--- src/rtl/bpu_resolve_ctrl_if.sv ---
// Resolution bus between the execute lanes and the branch resolve controller.
// Master drives the two resolve lanes; slave returns PHT updates, recovery and statistics.
interface bpu_resolve_ctrl_if #(
  parameter int unsigned CNT_W = 16
);
  logic             res_valid1;
  logic             res_valid2;
  logic             res_is_branch1;
  logic             res_is_branch2;
  logic             res_pred1;
  logic             res_pred2;
  logic             res_actual1;
  logic             res_actual2;
  logic [7:0]       res_addr1;
  logic [7:0]       res_addr2;
  logic [4:0]       res_ghr1;
  logic [4:0]       res_ghr2;
  logic [7:0]       res_target1;
  logic [7:0]       res_target2;
  logic [7:0]       res_next1;
  logic [7:0]       res_next2;

  logic             update_signal1;
  logic             update_signal2;
  logic             actual_outcome1;
  logic             actual_outcome2;
  logic [7:0]       branch_address_E1;
  logic [7:0]       branch_address_E2;
  logic [4:0]       ghr_E1;
  logic [4:0]       ghr_E2;
  logic             flush;
  logic             redirect_valid;
  logic [7:0]       redirect_pc;
  logic             stall_fetch;
  logic [CNT_W-1:0] branch_count;
  logic [CNT_W-1:0] mispredict_count;

  modport master (
    output res_valid1, res_valid2, res_is_branch1, res_is_branch2,
           res_pred1, res_pred2, res_actual1, res_actual2,
           res_addr1, res_addr2, res_ghr1, res_ghr2,
           res_target1, res_target2, res_next1, res_next2,
    input  update_signal1, update_signal2, actual_outcome1, actual_outcome2,
           branch_address_E1, branch_address_E2, ghr_E1, ghr_E2,
           flush, redirect_valid, redirect_pc, stall_fetch,
           branch_count, mispredict_count
  );

  modport slave (
    input  res_valid1, res_valid2, res_is_branch1, res_is_branch2,
           res_pred1, res_pred2, res_actual1, res_actual2,
           res_addr1, res_addr2, res_ghr1, res_ghr2,
           res_target1, res_target2, res_next1, res_next2,
    output update_signal1, update_signal2, actual_outcome1, actual_outcome2,
           branch_address_E1, branch_address_E2, ghr_E1, ghr_E2,
           flush, redirect_valid, redirect_pc, stall_fetch,
           branch_count, mispredict_count
  );
endinterface

--- src/rtl/bpu_resolve_ctrl.sv ---
// Dual-lane branch resolve controller: trains the PHT from resolved branches,
// detects mispredicts, sequences flush/redirect/refill recovery and keeps statistics.
module bpu_resolve_ctrl #(
  parameter int unsigned REFILL_CYCLES = 2,
  parameter int unsigned CNT_W         = 16
) (
  input  logic                clk,
  input  logic                rst,
  bpu_resolve_ctrl_if.slave   io_bus
);

  typedef enum logic [1:0] {StIdle, StFlush, StRefill} state_e;

  localparam logic [3:0] RefillLoad = 4'(REFILL_CYCLES);

  state_e           r_state;
  state_e           w_state_next;
  logic [3:0]       r_refill_cnt;
  logic [3:0]       w_refill_cnt_next;

  logic             r_upd1, r_upd2;
  logic             r_out1, r_out2;
  logic [7:0]       r_addr1, r_addr2;
  logic [4:0]       r_ghr1, r_ghr2;
  logic [7:0]       r_redirect_pc;
  logic [CNT_W-1:0] r_branch_cnt;
  logic [CNT_W-1:0] r_mispred_cnt;

  logic             w_idle;
  logic             w_acc1, w_acc2;
  logic             w_mis1, w_mis2, w_mis;
  logic [7:0]       w_redirect_pc;
  logic [CNT_W:0]   w_bc_sum;
  logic [CNT_W-1:0] w_bc_next;
  logic [CNT_W-1:0] w_mc_next;

  // Lane acceptance; an older-lane mispredict squashes the younger lane.
  always_comb begin
    w_idle = (r_state == StIdle);
    w_acc1 = w_idle & io_bus.res_valid1 & io_bus.res_is_branch1;
    w_mis1 = w_acc1 & (io_bus.res_pred1 != io_bus.res_actual1);
    w_acc2 = w_idle & io_bus.res_valid2 & io_bus.res_is_branch2 & ~w_mis1;
    w_mis2 = w_acc2 & (io_bus.res_pred2 != io_bus.res_actual2);
    w_mis  = w_mis1 | w_mis2;
    if (w_mis1) begin
      w_redirect_pc = io_bus.res_actual1 ? io_bus.res_target1 : io_bus.res_next1;
    end else if (w_mis2) begin
      w_redirect_pc = io_bus.res_actual2 ? io_bus.res_target2 : io_bus.res_next2;
    end else begin
      w_redirect_pc = '0;
    end
  end

  // Saturating statistics next-state.
  always_comb begin
    w_bc_sum  = {1'b0, r_branch_cnt} + (CNT_W+1)'(w_acc1) + (CNT_W+1)'(w_acc2);
    w_bc_next = w_bc_sum[CNT_W] ? {CNT_W{1'b1}} : w_bc_sum[CNT_W-1:0];
    w_mc_next = r_mispred_cnt;
    if (w_mis && (r_mispred_cnt != {CNT_W{1'b1}})) begin
      w_mc_next = r_mispred_cnt + {{(CNT_W-1){1'b0}}, 1'b1};
    end
  end

  // Recovery FSM next-state and refill down-counter.
  always_comb begin
    w_state_next      = r_state;
    w_refill_cnt_next = r_refill_cnt;
    case (r_state)
      StIdle: begin
        if (w_mis) w_state_next = StFlush;
      end
      StFlush: begin
        w_state_next      = StRefill;
        w_refill_cnt_next = RefillLoad;
      end
      StRefill: begin
        // Leave on the last stalled cycle so REFILL lasts exactly RefillLoad cycles.
        if (r_refill_cnt <= 4'd1) begin
          w_state_next      = StIdle;
          w_refill_cnt_next = '0;
        end else begin
          w_refill_cnt_next = r_refill_cnt - 4'd1;
        end
      end
      default: begin
        w_state_next      = StIdle;
        w_refill_cnt_next = '0;
      end
    endcase
  end

  // State, update pipeline register and counters.
  always_ff @(posedge clk or negedge rst) begin
    if (!rst) begin
      r_state       <= StIdle;
      r_refill_cnt  <= '0;
      r_upd1        <= 1'b0;
      r_upd2        <= 1'b0;
      r_out1        <= 1'b0;
      r_out2        <= 1'b0;
      r_addr1       <= '0;
      r_addr2       <= '0;
      r_ghr1        <= '0;
      r_ghr2        <= '0;
      r_redirect_pc <= '0;
      r_branch_cnt  <= '0;
      r_mispred_cnt <= '0;
    end else begin
      r_state       <= w_state_next;
      r_refill_cnt  <= w_refill_cnt_next;
      r_upd1        <= w_acc1;
      r_upd2        <= w_acc2;
      r_out1        <= w_acc1 & io_bus.res_actual1;
      r_out2        <= w_acc2 & io_bus.res_actual2;
      r_addr1       <= w_acc1 ? io_bus.res_addr1 : 8'h00;
      r_addr2       <= w_acc2 ? io_bus.res_addr2 : 8'h00;
      r_ghr1        <= w_acc1 ? io_bus.res_ghr1 : 5'h00;
      r_ghr2        <= w_acc2 ? io_bus.res_ghr2 : 5'h00;
      r_redirect_pc <= w_redirect_pc;
      r_branch_cnt  <= w_bc_next;
      r_mispred_cnt <= w_mc_next;
    end
  end

  // Output drive; recovery flags decode directly from the registered state.
  always_comb begin
    io_bus.update_signal1    = r_upd1;
    io_bus.update_signal2    = r_upd2;
    io_bus.actual_outcome1   = r_out1;
    io_bus.actual_outcome2   = r_out2;
    io_bus.branch_address_E1 = r_addr1;
    io_bus.branch_address_E2 = r_addr2;
    io_bus.ghr_E1            = r_ghr1;
    io_bus.ghr_E2            = r_ghr2;
    io_bus.flush             = (r_state == StFlush);
    io_bus.redirect_valid    = (r_state == StFlush);
    io_bus.redirect_pc       = (r_state == StFlush) ? r_redirect_pc : 8'h00;
    io_bus.stall_fetch       = (r_state != StIdle);
    io_bus.branch_count      = r_branch_cnt;
    io_bus.mispredict_count  = r_mispred_cnt;
  end

endmodule

--- src/flat_wrapper.sv ---
// flat-port wrapper written by rule: the top's interface ports become plain ports
module bpu_resolve_ctrl_flat 
#(
  parameter int unsigned REFILL_CYCLES = 2,
  parameter int unsigned CNT_W         = 16
)
  (clk, rst, io_bus_res_valid1, io_bus_res_valid2, io_bus_res_is_branch1, io_bus_res_is_branch2, io_bus_res_pred1, io_bus_res_pred2, io_bus_res_actual1, io_bus_res_actual2, io_bus_res_addr1, io_bus_res_addr2, io_bus_res_ghr1, io_bus_res_ghr2, io_bus_res_target1, io_bus_res_target2, io_bus_res_next1, io_bus_res_next2, io_bus_update_signal1, io_bus_update_signal2, io_bus_actual_outcome1, io_bus_actual_outcome2, io_bus_branch_address_E1, io_bus_branch_address_E2, io_bus_ghr_E1, io_bus_ghr_E2, io_bus_flush, io_bus_redirect_valid, io_bus_redirect_pc, io_bus_stall_fetch, io_bus_branch_count, io_bus_mispredict_count);
  bpu_resolve_ctrl_if #(.CNT_W(CNT_W)) io_bus_i ();
  input  logic clk;
  input  logic rst;
  input wire logic [$bits(io_bus_i.res_valid1)-1:0] io_bus_res_valid1;
  input wire logic [$bits(io_bus_i.res_valid2)-1:0] io_bus_res_valid2;
  input wire logic [$bits(io_bus_i.res_is_branch1)-1:0] io_bus_res_is_branch1;
  input wire logic [$bits(io_bus_i.res_is_branch2)-1:0] io_bus_res_is_branch2;
  input wire logic [$bits(io_bus_i.res_pred1)-1:0] io_bus_res_pred1;
  input wire logic [$bits(io_bus_i.res_pred2)-1:0] io_bus_res_pred2;
  input wire logic [$bits(io_bus_i.res_actual1)-1:0] io_bus_res_actual1;
  input wire logic [$bits(io_bus_i.res_actual2)-1:0] io_bus_res_actual2;
  input wire logic [$bits(io_bus_i.res_addr1)-1:0] io_bus_res_addr1;
  input wire logic [$bits(io_bus_i.res_addr2)-1:0] io_bus_res_addr2;
  input wire logic [$bits(io_bus_i.res_ghr1)-1:0] io_bus_res_ghr1;
  input wire logic [$bits(io_bus_i.res_ghr2)-1:0] io_bus_res_ghr2;
  input wire logic [$bits(io_bus_i.res_target1)-1:0] io_bus_res_target1;
  input wire logic [$bits(io_bus_i.res_target2)-1:0] io_bus_res_target2;
  input wire logic [$bits(io_bus_i.res_next1)-1:0] io_bus_res_next1;
  input wire logic [$bits(io_bus_i.res_next2)-1:0] io_bus_res_next2;
  output wire logic [$bits(io_bus_i.update_signal1)-1:0] io_bus_update_signal1;
  output wire logic [$bits(io_bus_i.update_signal2)-1:0] io_bus_update_signal2;
  output wire logic [$bits(io_bus_i.actual_outcome1)-1:0] io_bus_actual_outcome1;
  output wire logic [$bits(io_bus_i.actual_outcome2)-1:0] io_bus_actual_outcome2;
  output wire logic [$bits(io_bus_i.branch_address_E1)-1:0] io_bus_branch_address_E1;
  output wire logic [$bits(io_bus_i.branch_address_E2)-1:0] io_bus_branch_address_E2;
  output wire logic [$bits(io_bus_i.ghr_E1)-1:0] io_bus_ghr_E1;
  output wire logic [$bits(io_bus_i.ghr_E2)-1:0] io_bus_ghr_E2;
  output wire logic [$bits(io_bus_i.flush)-1:0] io_bus_flush;
  output wire logic [$bits(io_bus_i.redirect_valid)-1:0] io_bus_redirect_valid;
  output wire logic [$bits(io_bus_i.redirect_pc)-1:0] io_bus_redirect_pc;
  output wire logic [$bits(io_bus_i.stall_fetch)-1:0] io_bus_stall_fetch;
  output wire logic [$bits(io_bus_i.branch_count)-1:0] io_bus_branch_count;
  output wire logic [$bits(io_bus_i.mispredict_count)-1:0] io_bus_mispredict_count;
  assign io_bus_i.res_valid1 = io_bus_res_valid1;
  assign io_bus_i.res_valid2 = io_bus_res_valid2;
  assign io_bus_i.res_is_branch1 = io_bus_res_is_branch1;
  assign io_bus_i.res_is_branch2 = io_bus_res_is_branch2;
  assign io_bus_i.res_pred1 = io_bus_res_pred1;
  assign io_bus_i.res_pred2 = io_bus_res_pred2;
  assign io_bus_i.res_actual1 = io_bus_res_actual1;
  assign io_bus_i.res_actual2 = io_bus_res_actual2;
  assign io_bus_i.res_addr1 = io_bus_res_addr1;
  assign io_bus_i.res_addr2 = io_bus_res_addr2;
  assign io_bus_i.res_ghr1 = io_bus_res_ghr1;
  assign io_bus_i.res_ghr2 = io_bus_res_ghr2;
  assign io_bus_i.res_target1 = io_bus_res_target1;
  assign io_bus_i.res_target2 = io_bus_res_target2;
  assign io_bus_i.res_next1 = io_bus_res_next1;
  assign io_bus_i.res_next2 = io_bus_res_next2;
  assign io_bus_update_signal1 = io_bus_i.update_signal1;
  assign io_bus_update_signal2 = io_bus_i.update_signal2;
  assign io_bus_actual_outcome1 = io_bus_i.actual_outcome1;
  assign io_bus_actual_outcome2 = io_bus_i.actual_outcome2;
  assign io_bus_branch_address_E1 = io_bus_i.branch_address_E1;
  assign io_bus_branch_address_E2 = io_bus_i.branch_address_E2;
  assign io_bus_ghr_E1 = io_bus_i.ghr_E1;
  assign io_bus_ghr_E2 = io_bus_i.ghr_E2;
  assign io_bus_flush = io_bus_i.flush;
  assign io_bus_redirect_valid = io_bus_i.redirect_valid;
  assign io_bus_redirect_pc = io_bus_i.redirect_pc;
  assign io_bus_stall_fetch = io_bus_i.stall_fetch;
  assign io_bus_branch_count = io_bus_i.branch_count;
  assign io_bus_mispredict_count = io_bus_i.mispredict_count;
  bpu_resolve_ctrl #(.REFILL_CYCLES(REFILL_CYCLES), .CNT_W(CNT_W)) u_core (.clk(clk), .rst(rst), .io_bus(io_bus_i));
endmodule
--- config.mk ---
export PLATFORM = ihp-sg13g2
export DESIGN_NAME = bpu_resolve_ctrl_flat
export DESIGN_NICKNAME = d
export VERILOG_FILES = /design/src/rtl/bpu_resolve_ctrl_if.sv /design/src/rtl/bpu_resolve_ctrl.sv /design/src/flat_wrapper.sv
export SDC_FILE = /design/constraint.sdc
export NUM_CORES = 1
export LEC_CHECK = 0
export ABC_AREA = 1
export BUFFER_PORTS_ARGS = -buffer_cell sg13g2_buf_2
export CORE_UTILIZATION = 30
export DETAILED_ROUTE_END_ITERATION = 8
export PLACE_DENSITY = 0.51
export SLEW_MARGIN = 20
export SYNTH_ARGS = -nofsm -noshare
export SYNTH_HDL_FRONTEND = slang
export SYNTH_SLANG_ARGS = --single-unit
--- constraint.sdc ---
create_clock -name clk -period 3.9 [get_ports clk]
set_clock_uncertainty 0.05 [all_clocks]
set_input_delay 0.585 -clock clk [delete_from_list [all_inputs] [get_ports clk]]
set_output_delay 0.585 -clock clk [all_outputs]
set_load 0.02 [all_outputs]
==> results of run 1 <==
cell usage in the layout, fill, tap and decap left out, drive strengths merged:
cell	n
a21oi	12
and2	1
buf	179
dfrbpq	76
inv	28
nand2	37
nand2b	29
nand3	5
nand4	3
nor2	11
nor2b	46
nor3	7
o21ai	35
xnor2	15
xor2	5
flip-flops by register name, summed over array words and instances, names as in the netlist:
register                         flops
u_core.io_bus.actual_outcome2        1
u_core.io_bus.ghr_E1                 5
u_core.io_bus.actual_outcome1        1
u_core.io_bus.update_signal1         1
u_core.io_bus.ghr_E2                 5
u_core.r_state                       2
u_core.io_bus.branch_address_E2      8
u_core.r_refill_cnt                  4
u_core.io_bus.update_signal2         1
u_core.r_redirect_pc                 8
u_core.io_bus.branch_count          16
u_core.io_bus.mispredict_count      16
u_core.io_bus.branch_address_E1      8
final cells by class:
type                    count  area [sq um]  share of cell area (%)
clock buffers              17         749.3                   9.367
clock inverters             4         21.77                  0.2722
inverters                  24         134.3                   1.678
multi-input cells         206          1941                   24.27
flip-flops and latches     76          3723                   46.54
repair buffers            162          1430                   17.87
cells by family after synthesis:
logic type	Yosys count	synth area share, %
and+or+nand+nor	139	20.71
xor gates and xnor gates	20	4.931
AOI/OAI and AO/OA	47	7.334
DFF	76	63.24
buffers and inverters	33	3.790
power breakdown:
| group | internal (uW) | switching [uW] |
|---|---|---|
| sequential | 1240 | 58.8 |
| clock | 616 | 261 |
| combinational | 172 | 232 |
metrics by stage:
stage	area, sq um	setup WS (ns)	hold WS, ns	utilization [%]	total power (uW)
after floorplan	5888	1.348	0.2034	-	1539
after global placement	7229	1.014	0.2205	38.03	1721
after detailed placement	7229	0.9594	0.2187	38.03	1724
after CTS	8000	1.250	0.2260	42.09	2615
after global routing	8000	0.9654	0.2553	42.09	2697
final	8000	1.243	0.2227	42.09	2579
synthesized netlist by cell type (2+ instances only):
master	n
dfrbpq_1	76
nor2b_1	46
o21ai_1	35
nand2_1	34
nand2b_1	29
inv_1	22
xnor2_1	15
a21oi_1	11
nor2_1	9
buf_1	7
nand3_1	5
xor2_1	5
nor3_1	4
nand2_2	3
nand4_1	3
nor3_2	3
inv_2	2
nor2_2	2
worst min-delay path: cells and delay by family, from the launching register on:
family,cells,cell delay [ns]
AOI/OAI and AO/OA,1,0.03
DFF,1,0.18
and+or+nand+nor,1,0.04
final timing paths:
path	start	to	slack, ns	cells past startpoint
min reg2reg	u_core.r_refill_cnt[3]$_DFFE_PN0N_	u_core.r_refill_cnt[3]$_DFFE_PN0N_	0.22	2
max	io_bus_res_actual1	u_core.io_bus.branch_count[4]$_DFF_PN0_	1.24	14
min	u_core.r_refill_cnt[3]$_DFFE_PN0N_	u_core.r_refill_cnt[3]$_DFFE_PN0N_	0.22	2
max reg2reg	u_core.r_state[1]$_DFFE_PN0P_	u_core.io_bus.branch_count[4]$_DFF_PN0_	1.32	15
max in group asynchronous	rst	u_core.r_redirect_pc[2]$_DFF_PN0_	2.60	4
min in group asynchronous	rst	u_core.io_bus.mispredict_count[15]$_DFFE_PN0P_	0.44	1
layer usage:
metal	share of wire, %	wire, microns
Metal4	0.20	25
Metal5	0	0
Metal2	55	7013
Metal3	45	5772
==> results.md, run 1 <==
- Detailed Route Iter0 Violations: just under 100
- Inserted Clock Buffers: 17
- Crit. End Element: register
- GRT Metal4 Usage: 0%
- Ant diodes: 0
- Hold Fails Final Rpt: 0
- Die footprint: 30660 sq um
- Worst setup SP type: input port
- Max Freq: between 0.3 and 0.4 GHz
- Fraction of layout instances using a drive strength above 1: approximately 34%
- Worst path top cell family by delay: simple AND/OR/NAND/NOR gates
- Overall routing resource usage: between 5 and 6%
- Post-synthesis sequential area ratio: about 63%
- Worst Hold Class: register to register
- Most Crowded Layer GR: Metal2
- Initial core utilization: 30.98%
- Fin nets: between 500 and 600
- Initial antenna violation count: 0
- Max-cap violations: 0
- Fill cells: around 1200
- Slowest stage delay, CP: approximately 0.34 ns
- Non-Filler Instances: around 500
- Synthesized net count: approximately 380
- Global-route wire length before repair: 19660 microns
- Core Footprint: 19010 sq um
- RD Place Congestion: 0.5055
- Die width: 175.1 microns
- Run status: complete, but fails checks
- Estimated wirelength of the detail-placed design: between 10000 and 15000 microns
- Routing usage on Metal3: 9.650%
- Setup_tns: 0 ns
- CTS tree: done
- Routed len/inst: 26.20 microns
- Vias after detailed routing: 2503
- Least-Margin Pin Slew: between 0.3 and 0.4 ns
- Violated checks: max-fanout violations
- Crit Path Max Fanout: 8
- Clock buffer depth: 2
- Setup Viol. Count Final: 0
- DRC viols: 0
- PortBufs: 140
- Slew Viols, Final: 0
- Vias/cell: between 5 and 6
- H-tree depth reported by CTS: 4
- Unrepaired setup endpoints after global routing: false
- Post-route ant nets: 0
- # IOs: 141
- Slew margin rel.: 84.18%
- Worst skew pair latency: 0.29 ns
- Die Ht: 175.1 microns
- WP data required: 4.02 ns
- CTS Sinks: 76
- Final WL: 12810 microns
- Leak: roughly 0.74 uW
- Syn_area_per_cell: 18.69 sq um
- CP max stage cell: nand4_1
- Crit path DAT: 2.77 ns
- Tap Cells: 0
- PD cells: 322.4 nW/um^2
- Post-CTS sizing: 0
- Largest net degree at the start of global routing: 17
- Synth top area share: 63.24%
- Crit path buf inv count: 2
- Post-synth top flop: dfrbpq_1
- Maximum vdd drop: roughly 3 mV
- Synth warnings: 1
- Distinct cell type count after synthesis: 22
- Post-synthesis cell area: 5888 sq um
- Worst-path cell chain: buf_2 -> xor2_1 -> nand2_2 -> nand2_2 -> nand2_1 -> a21oi_2 -> nor3_2 -> nand4_1 -> nor3_2 -> nand4_1 -> nor3_2 -> nand4_1 -> buf_1 -> nand2_1
- Critical path type: input port to register
- Final min period: between 2 and 3 ns
- Register bit total from synthesis: 76
- Vias in the first global route: roughly 2800
- Setup Fix Bufs, Post-CTS: 0
- CTS Hold Bufs: 0
- Grt Metal2 use: ~14%
- Clk root buf: buf_8
- Gate Count Post-Synth: around 320
- Synth area leaders: dfrbpq_1 63%, nor2b_1 7.1%, o21ai_1 5.4%, nand2b_1 4.5%, nand2_1 4.2%
- Leading area contributor after synthesis: dfrbpq_1
- Clock slew at reported path FFs: 0.03 ns
- Inst Count DP: 468
- Final critical-path share of the clock period: 68.12%
- Area Growth Syn to Fin: 35.87%
- Pre-antenna DRT Iters: 4
- Num rows: 36
- Max-fanout violation count: 1
- GRT overflow: 0
Power figures use the tool's default switching activity.
==> run 2: changes to the inputs <==
Settings changed: PLACE_DENSITY 0.51 to 0.53.
Clock period 3.9 ns to 2.1 ns, I/O delays scaled along.
==> run 2 against run 1 <==
  * The flow still finishes with violations (max-fanout violations)
  * Via count grew 2.6%
  * Clock-buffer cell count is the same
  * Sequential share of layout area shrank 0.66 points
  * Routed wire length shrank 1.7%
  * Non-clock buffer count grew 12
  * Hold slack lost 0.094 ns
  * Power grew 86%
  * Worst setup slack lost 1.0 ns
  * Cell count grew 2.5%
  * Sequential cell count is the same
  * Sequential power grew 85%
  * Register-to-register slack lost 1.1 ns
  * Critical endpoint is now u_core.io_bus.branch_count[14]$_DFF_PN0_
==> results.md, run 2 (synthesized netlist as in run 1, its figures left out) <==
- Worst-path cell chain: inv_2 -> nand2_2 -> nor2_1 -> nand2_2 -> nor2_2 -> a21oi_2 -> nor3_2 -> nand4_1 -> nor3_2 -> nand4_1 -> nor3_2 -> buf_2 -> nand2_1 -> o21ai_1 (was buf_2 -> xor2_1 -> nand2_2 -> nand2_2 -> nand2_1 -> a21oi_2 -> nor3_2 -> nand4_1 -> nor3_2 -> nand4_1 -> nor3_2 -> nand4_1 -> buf_1 -> nand2_1)
- Global-route wire length before repair: 19240 microns (was 19660 microns)
- Inserted Clock Buffers: 17 (unchanged)
- Vias in the first global route: 2748 (was 2770)
- Hold Fails Final Rpt: 0 (unchanged)
- Worst Hold Class: input port to register (was register to register)
- Setup Viol. Count Final: 0 (unchanged)
- Area Growth Syn to Fin: 37.81% (was 35.87%)
- Worst Hold Path EP: u_core.io_bus.ghr_E2[3]$_DFF_PN0_ (was u_core.r_refill_cnt[3]$_DFFE_PN0N_)
- Most Crowded Layer GR: Metal2 (unchanged)
- Max-cap violations: 0 (unchanged)
- Final min period: approximately 1.9 ns
- H-tree depth reported by CTS: 4 (unchanged)
- P_int: 3775 uW (was 2026 uW)
- Clock buffer depth: 2 (unchanged)
- Ant diodes: 0 (unchanged)
- Least-Margin Pin Slew: 0.2306 ns (was 0.3966 ns)
- Final WL: 12590 microns (was 12810 microns)
- Num rows: 36 (unchanged)
- Pre-antenna DRT Iters: 4 (unchanged)
- R2R Setup Slk: 0.21 ns (was 1.32 ns)
- Largest net degree at the start of global routing: 17 (unchanged)
- Final critical-path share of the clock period: 89.93%
- Worst setup SP type: register (was input port)
- PortBufs: 140 (unchanged)
- Most common cell on crit path: nor3_2
- Hold depth: 2 (unchanged)
- DRC viols: 0 (unchanged)
- Reg power frac: 50.3% (about the same)
- Fraction of layout instances using a drive strength above 1: 34.93% (was 34.36%)
- GRT Metal4 Usage: 0% (unchanged)
- Detailed Route Iter0 Violations: 68 (was 99)
- Die footprint: 30660 sq um (unchanged)
- Overall routing resource usage: 5.643% (was 5.829%)
- GRT overflow: 0 (unchanged)
- Fin nets: 567 (was 555)
- Worst R2R Start: u_core.r_state[1]$_DFFE_PN0P_ (unchanged)
- Core Footprint: 19010 sq um (unchanged)
- Routing usage on Metal3: 8.725% (was 9.650%)
- Estimated wirelength of the detail-placed design: 10360 microns (was 10450 microns)
- Setup_tns: 0 ns (unchanged)
- Crit Path Max Fanout: 5 (was 8)
- Die Ht: 175.1 microns (unchanged)
- Switching fraction of total power: 21.21% (was 21.40%)
- P_sw: 1016 uW (was 551.8 uW)
- Slew margin rel.: 90.80% (was 84.18%)
- Initial core utilization: 30.98% (unchanged)
- Crit path DAT: 2.00 ns (was 2.77 ns)
- Worst R2R End: u_core.io_bus.branch_count[14]$_DFF_PN0_ (was u_core.io_bus.branch_count[4]$_DFF_PN0_)
- Max Freq: 0.5295 GHz
- Clock slew at reported path FFs: 0.03 ns (about the same)
- # IOs: 141 (unchanged)
- Maximum vdd drop: 7.512 mV (was 3.082 mV)
- Run status: complete, but fails checks (unchanged)
- RD Place Congestion: 0.5340 (was 0.5055)
- Hold_sp: io_bus_res_ghr2[3] (was u_core.r_refill_cnt[3]$_DFFE_PN0N_)
- Clock Power Share: 33.7% (was 34.0%)
- Commonest non-fill, non-tap cell in the layout: buf_2 (unchanged)
- CP max stage cell: dfrbpq_1 (was nand4_1)
- Tap Cells: 0 (unchanged)
- Vias/cell: 5.124 (was 5.119)
- Critical path type: register to register (was input port to register)
- Most frequent cells in the layout: 143 x buf_2, 76 x dfrbpq_1, 46 x nor2b_1 (was 140 x buf_2, 76 x dfrbpq_1, 46 x nor2b_1)
- Max-fanout violation count: 1 (unchanged)
- Grt Metal2 use: 14.49% (was 14.14%)
- Routed len/inst: 25.13 microns (was 26.20 microns)
- WP data required: 2.21 ns (was 4.02 ns)
- Vias after detailed routing: 2567 (was 2503)
- Reg2Reg Depth: 14 (was 15)
- Finished Core Util: 42.69% (was 42.09%)
- Min Hold Slack: 0.1290 ns (was 0.2227 ns)
- Crit. End Element: register (unchanged)
- Violated checks: max-fanout violations (unchanged)
- Post-route ant nets: 0 (unchanged)
- Initial antenna violation count: 0 (unchanged)
- Comb power frac: 16.0% (was 15.7%)
- Leak: 0.7345 uW (was 0.7388 uW)
- CTS tree: done (unchanged)
- Slowest stage delay, CP: 0.19 ns (was 0.34 ns)
- Slew Viols, Final: 0 (unchanged)
- Clk root buf: buf_8 (unchanged)
- Die width: 175.1 microns (unchanged)
- CTS Sinks: 76 (unchanged)
- PD cells: 590.5 nW/um^2 (was 322.4 nW/um^2)
- Worst skew pair latency: 0.29 ns (about the same)
## run 2: per-stage QoR
stage | setup slack [ns] | instances | cell area (sq um) | total power (uW)
final | 0.2114 | 501 | 8114 | 4792
after global routing | -0.02282 | 501 | 8114 | 4985
after CTS | 0.05892 | 496 | 8060 | 4839
after detailed placement | 0.007117 | 475 | 7288 | 3209
after global placement | 0.09333 | 475 | 7288 | 3193
after floorplan | -0.1690 | 315 | 5917 | 2865
## run 2: worst max-delay path: cells and delay by family, from the launching register on
kind | cells | cell delay [ns]
flip-flops | 1 | 0.19
buffers and inverters | 2 | 0.17
AO/OA/AOI/OAI | 2 | 0.17
AND/OR/NAND/NOR | 10 | 1.18
## run 2: power by group through the flow
| stage | logic [uW] | registers, uW | clock network, uW |
|---|---|---|---|
| after floorplan | 348 | 2520 | 0 |
| after CTS | 780 | 2410 | 1640 |
| after detailed placement | 779 | 2430 | 0 |
| final | 768 | 2410 | 1610 |
| after global placement | 769 | 2420 | 0 |
| after global routing | 850 | 2430 | 1700 |
## run 2: repair_timing
action | CTS | global route
setup endpoints to repair | 0 | 27
gates resized for setup | 0 | 2
hold buffers | 0 | 0
setup buffers | 0 | 5
## run 2: worst max path at each step
stage	from	endpoint	slack, ns	cells after the start
6_report	u_core.r_state[1]$_DFFE_PN0P_	u_core.io_bus.branch_count[14]$_DFF_PN0_	0.21	14
3_5_place_dp	io_bus_res_actual1	u_core.io_bus.branch_count[1]$_DFF_PN0_	0.007	14
5_1_grt	u_core.io_bus.mispredict_count[0]$_DFFE_PN0P_	u_core.io_bus.mispredict_count[6]$_DFFE_PN0P_	-0.02	17
3_3_place_gp	io_bus_res_is_branch2	u_core.io_bus.branch_count[1]$_DFF_PN0_	0.09	14
2_1_floorplan	io_bus_res_actual1	u_core.io_bus.branch_count[11]$_DFF_PN0_	-0.17	14
4_1_cts	u_core.io_bus.mispredict_count[0]$_DFFE_PN0P_	u_core.io_bus.mispredict_count[6]$_DFFE_PN0P_	0.06	16
## run 2: area by class of cell
class	count	area [sq um]
multi-input cells	206	1956
inverters	24	134.3
repair buffers	174	1530
flip-flops and latches	76	3723
clock inverters	4	21.77
fillers	1176	10890
clock buffers	17	749.3
## run 2: per-layer routing
| layer | vias to the layer above | wire [microns] | share of wire, % |
|---|---|---|---|
| Metal5 | - | 0 | 0 |
| Metal4 | 0 | 81 | 0.64 |
| Metal3 | 18 | 5193 | 41 |
| Metal2 | 1122 | 7315 | 58 |
| Metal1 | 1427 | - | - |
==> run 3: changes to the inputs <==
Settings changed: CORE_ASPECT_RATIO from default to 1.75.
==> run 3 against run 2 <==
  * The run still ends with max-fanout violations unresolved
  * First-iteration DRC count is 5.9% higher
  * Non-clock buffer count rose by 9
  * Sequential power barely moved
  * Sequential share of layout area fell by 0.36 points
  * Global-route usage increased by 0.17 points
  * Worst setup slack worse by 0.080 ns
  * Critical path type unchanged
  * Largest cell class unchanged
==> results.md, run 3 (synthesized netlist as in run 1, its figures left out) <==
- Least-Margin Pin Slew: 0.2190 ns (was 0.2306 ns)
- Finished Core Util: 42.68% (was 42.69%)
- Crit. End Element: register (unchanged)
- Max-cap violations: 0 (unchanged)
- GRT overflow: 0 (unchanged)
- Tap Cells: 0 (unchanged)
- Final critical-path share of the clock period: 93.73% (was 89.93%)
- Critical path type: register to register (unchanged)
- Ant diodes: 0 (unchanged)
- Clk root buf: buf_8 (unchanged)
- Vias after detailed routing: 2560 (was 2567)
- Estimated wirelength of the detail-placed design: 10670 microns (was 10360 microns)
- Max-fanout violation count: 1 (unchanged)
- CTS Hold Bufs: 0 (unchanged)
- Final min period: 1.968 ns (was 1.889 ns)
- RD Place Congestion: 0.5508 (was 0.5340)
- Area Growth Syn to Fin: 38.89% (was 37.81%)
- Violated checks: max-fanout violations (unchanged)
- Slew margin rel.: 91.27% (was 90.80%)
- Routed len/inst: 25.52 microns (was 25.13 microns)
- Worst Hold Class: input port to register (unchanged)
- CTS Sinks: 76 (unchanged)
- Detailed Route Iter0 Violations: 72 (was 68)
- Most frequent cells in the layout: 144 x buf_2, 76 x dfrbpq_1, 46 x nor2b_1 (was 143 x buf_2, 76 x dfrbpq_1, 46 x nor2b_1)
- Grt Metal2 use: 14.96% (was 14.49%)
- Die footprint: 31040 sq um (was 30660 sq um)
- Setup Viol. Count Final: 0 (unchanged)
- Num rows: 48 (was 36)
- GRT Metal4 Usage: 0% (unchanged)
- # IOs: 141 (unchanged)
- Clock buffer depth: 2 (unchanged)
- Largest net degree at the start of global routing: 17 (unchanged)
- Most Crowded Layer GR: Metal2 (unchanged)
- Pre-antenna DRT Iters: 4 (unchanged)
- Run status: complete, but fails checks (unchanged)
- Die width: 140.9 microns (was 175.1 microns)
- Global-route wire length before repair: 19320 microns (was 19240 microns)
- DRC viols: 0 (unchanged)
- PD cells: 585.4 nW/um^2 (was 590.5 nW/um^2)
- Clock slew at reported path FFs: 0.03 ns (about the same)
- Maximum vdd drop: 5.039 mV (was 7.512 mV)
- Worst skew pair latency: 0.29 ns (about the same)
- Initial core utilization: 30.73% (was 30.98%)
- Post-route ant nets: 0 (unchanged)
- Crit path DAT: 2.09 ns (was 2.00 ns)
- Final WL: 13020 microns (was 12590 microns)
- Overall routing resource usage: 5.815% (was 5.643%)
- Setup ws final: 0.1317 ns (was 0.2114 ns)
- Finished Cell Area: 8178 sq um (was 8114 sq um)
- WP data required: 2.22 ns (was 2.21 ns)
- Area after DPL: 7325 sq um (was 7288 sq um)
- Inserted Clock Buffers: 17 (unchanged)
- Hold Fails Final Rpt: 0 (unchanged)
- Worst slack at placement: -0.05462 ns (was 0.007117 ns)
- Hold depth: 2 (unchanged)
- Max Freq: 0.5081 GHz (was 0.5295 GHz)
- Setup_tns: 0 ns (unchanged)
- Leak: 0.7373 uW (was 0.7345 uW)
- PortBufs: 140 (unchanged)
- Slew Viols, Final: 0 (unchanged)
- Fin nets: 576 (was 567)
- Crit Path Max Fanout: 8 (was 5)
- Core Footprint: 19160 sq um (was 19010 sq um)
- Fraction of layout instances using a drive strength above 1: 34.51% (was 34.93%)
- Non-Filler Instances: 510 (was 501)
- Die Ht: 220.3 microns (was 175.1 microns)
- Initial antenna violation count: 0 (unchanged)
- Reg2Reg Depth: 16 (was 14)
- CTS tree: done (unchanged)
- Vias/cell: 5.020 (was 5.124)
- Worst setup SP type: register (unchanged)
- Vias in the first global route: 2730 (was 2748)
- Commonest non-fill, non-tap cell in the layout: buf_2 (unchanged)
- H-tree depth reported by CTS: 4 (unchanged)
- Inst Count DP: 480 (was 475)
- Routing usage on Metal3: 8.941% (was 8.725%)
==> run 3: path summary, 6_finish.rpt <==
path | start | slack (ns) | end
hold / removal | io_bus_res_addr2[7] | 0.12 | u_core.io_bus.branch_address_E2[7]$_DFF_PN0_
setup reg to reg | u_core.r_state[0]$_DFFE_PN0P_ | 0.13 | u_core.io_bus.branch_count[5]$_DFF_PN0_
setup / recovery | u_core.r_state[0]$_DFFE_PN0P_ | 0.13 | u_core.io_bus.branch_count[5]$_DFF_PN0_
max in group asynchronous | rst | 1.17 | u_core.io_bus.branch_count[5]$_DFF_PN0_
hold reg to reg | u_core.r_refill_cnt[3]$_DFFE_PN0N_ | 0.23 | u_core.r_refill_cnt[3]$_DFFE_PN0N_
min in group asynchronous | rst | 0.34 | u_core.io_bus.ghr_E2[4]$_DFF_PN0_
==> run 3: metrics by stage <==
step / total power [uW] / hold slack [ns]
after global placement: 3199 / 0.2190
after CTS: 4840 / 0.09954
final: 4787 / 0.1210
after detailed placement: 3207 / 0.2216
after floorplan: 2865 / 0.2034
after global routing: 4986 / 0.08792
==> run 3: per-layer routing <==
layer	wire length, microns	part of all wire [%]	vias to the layer above
Metal5	0	0	-
Metal1	-	-	1452
Metal3	5485	42	10
Metal2	7505	58	1098
Metal4	25	0.19	0
==> run 3: repair_timing <==
action,in CTS,in global routing
setup buffers,0,9
endpoints found under the setup margin,0,28
resized for setup,0,3
hold endpoints to repair,0,0
==> run 3: area by class of cell <==
cell class,instances,area [sq um]
fill,1201,10980
multi-input combinational,206,1960
inverter,24,134.3
clock buffer,17,749.3
timing repair buffer,183,1589
sequential,76,3723
clock inverter,4,21.77
==> run 3: report_power, final <==
group	total [uW]	internal, uW	switching, uW
Clock	1610	1140	465
Combinational	762	331	432
Sequential	2420	2300	115
==> run 3: critical path, cell delays in order (launching register included) <==
cell	delay [ns]
dfrbpq_1	0.21
inv_2	0.06
nand2_2	0.06
nor2_2	0.06
nand2_2	0.05
nand2_2	0.08
nor2_2	0.08
a21oi_2	0.05
nor3_2	0.13
nand4_1	0.11
buf_2	0.11
nor3_2	0.08
nand4_1	0.16
nor3_2	0.16
nand4_1	0.19
buf_2	0.16
nand2_1	0.04
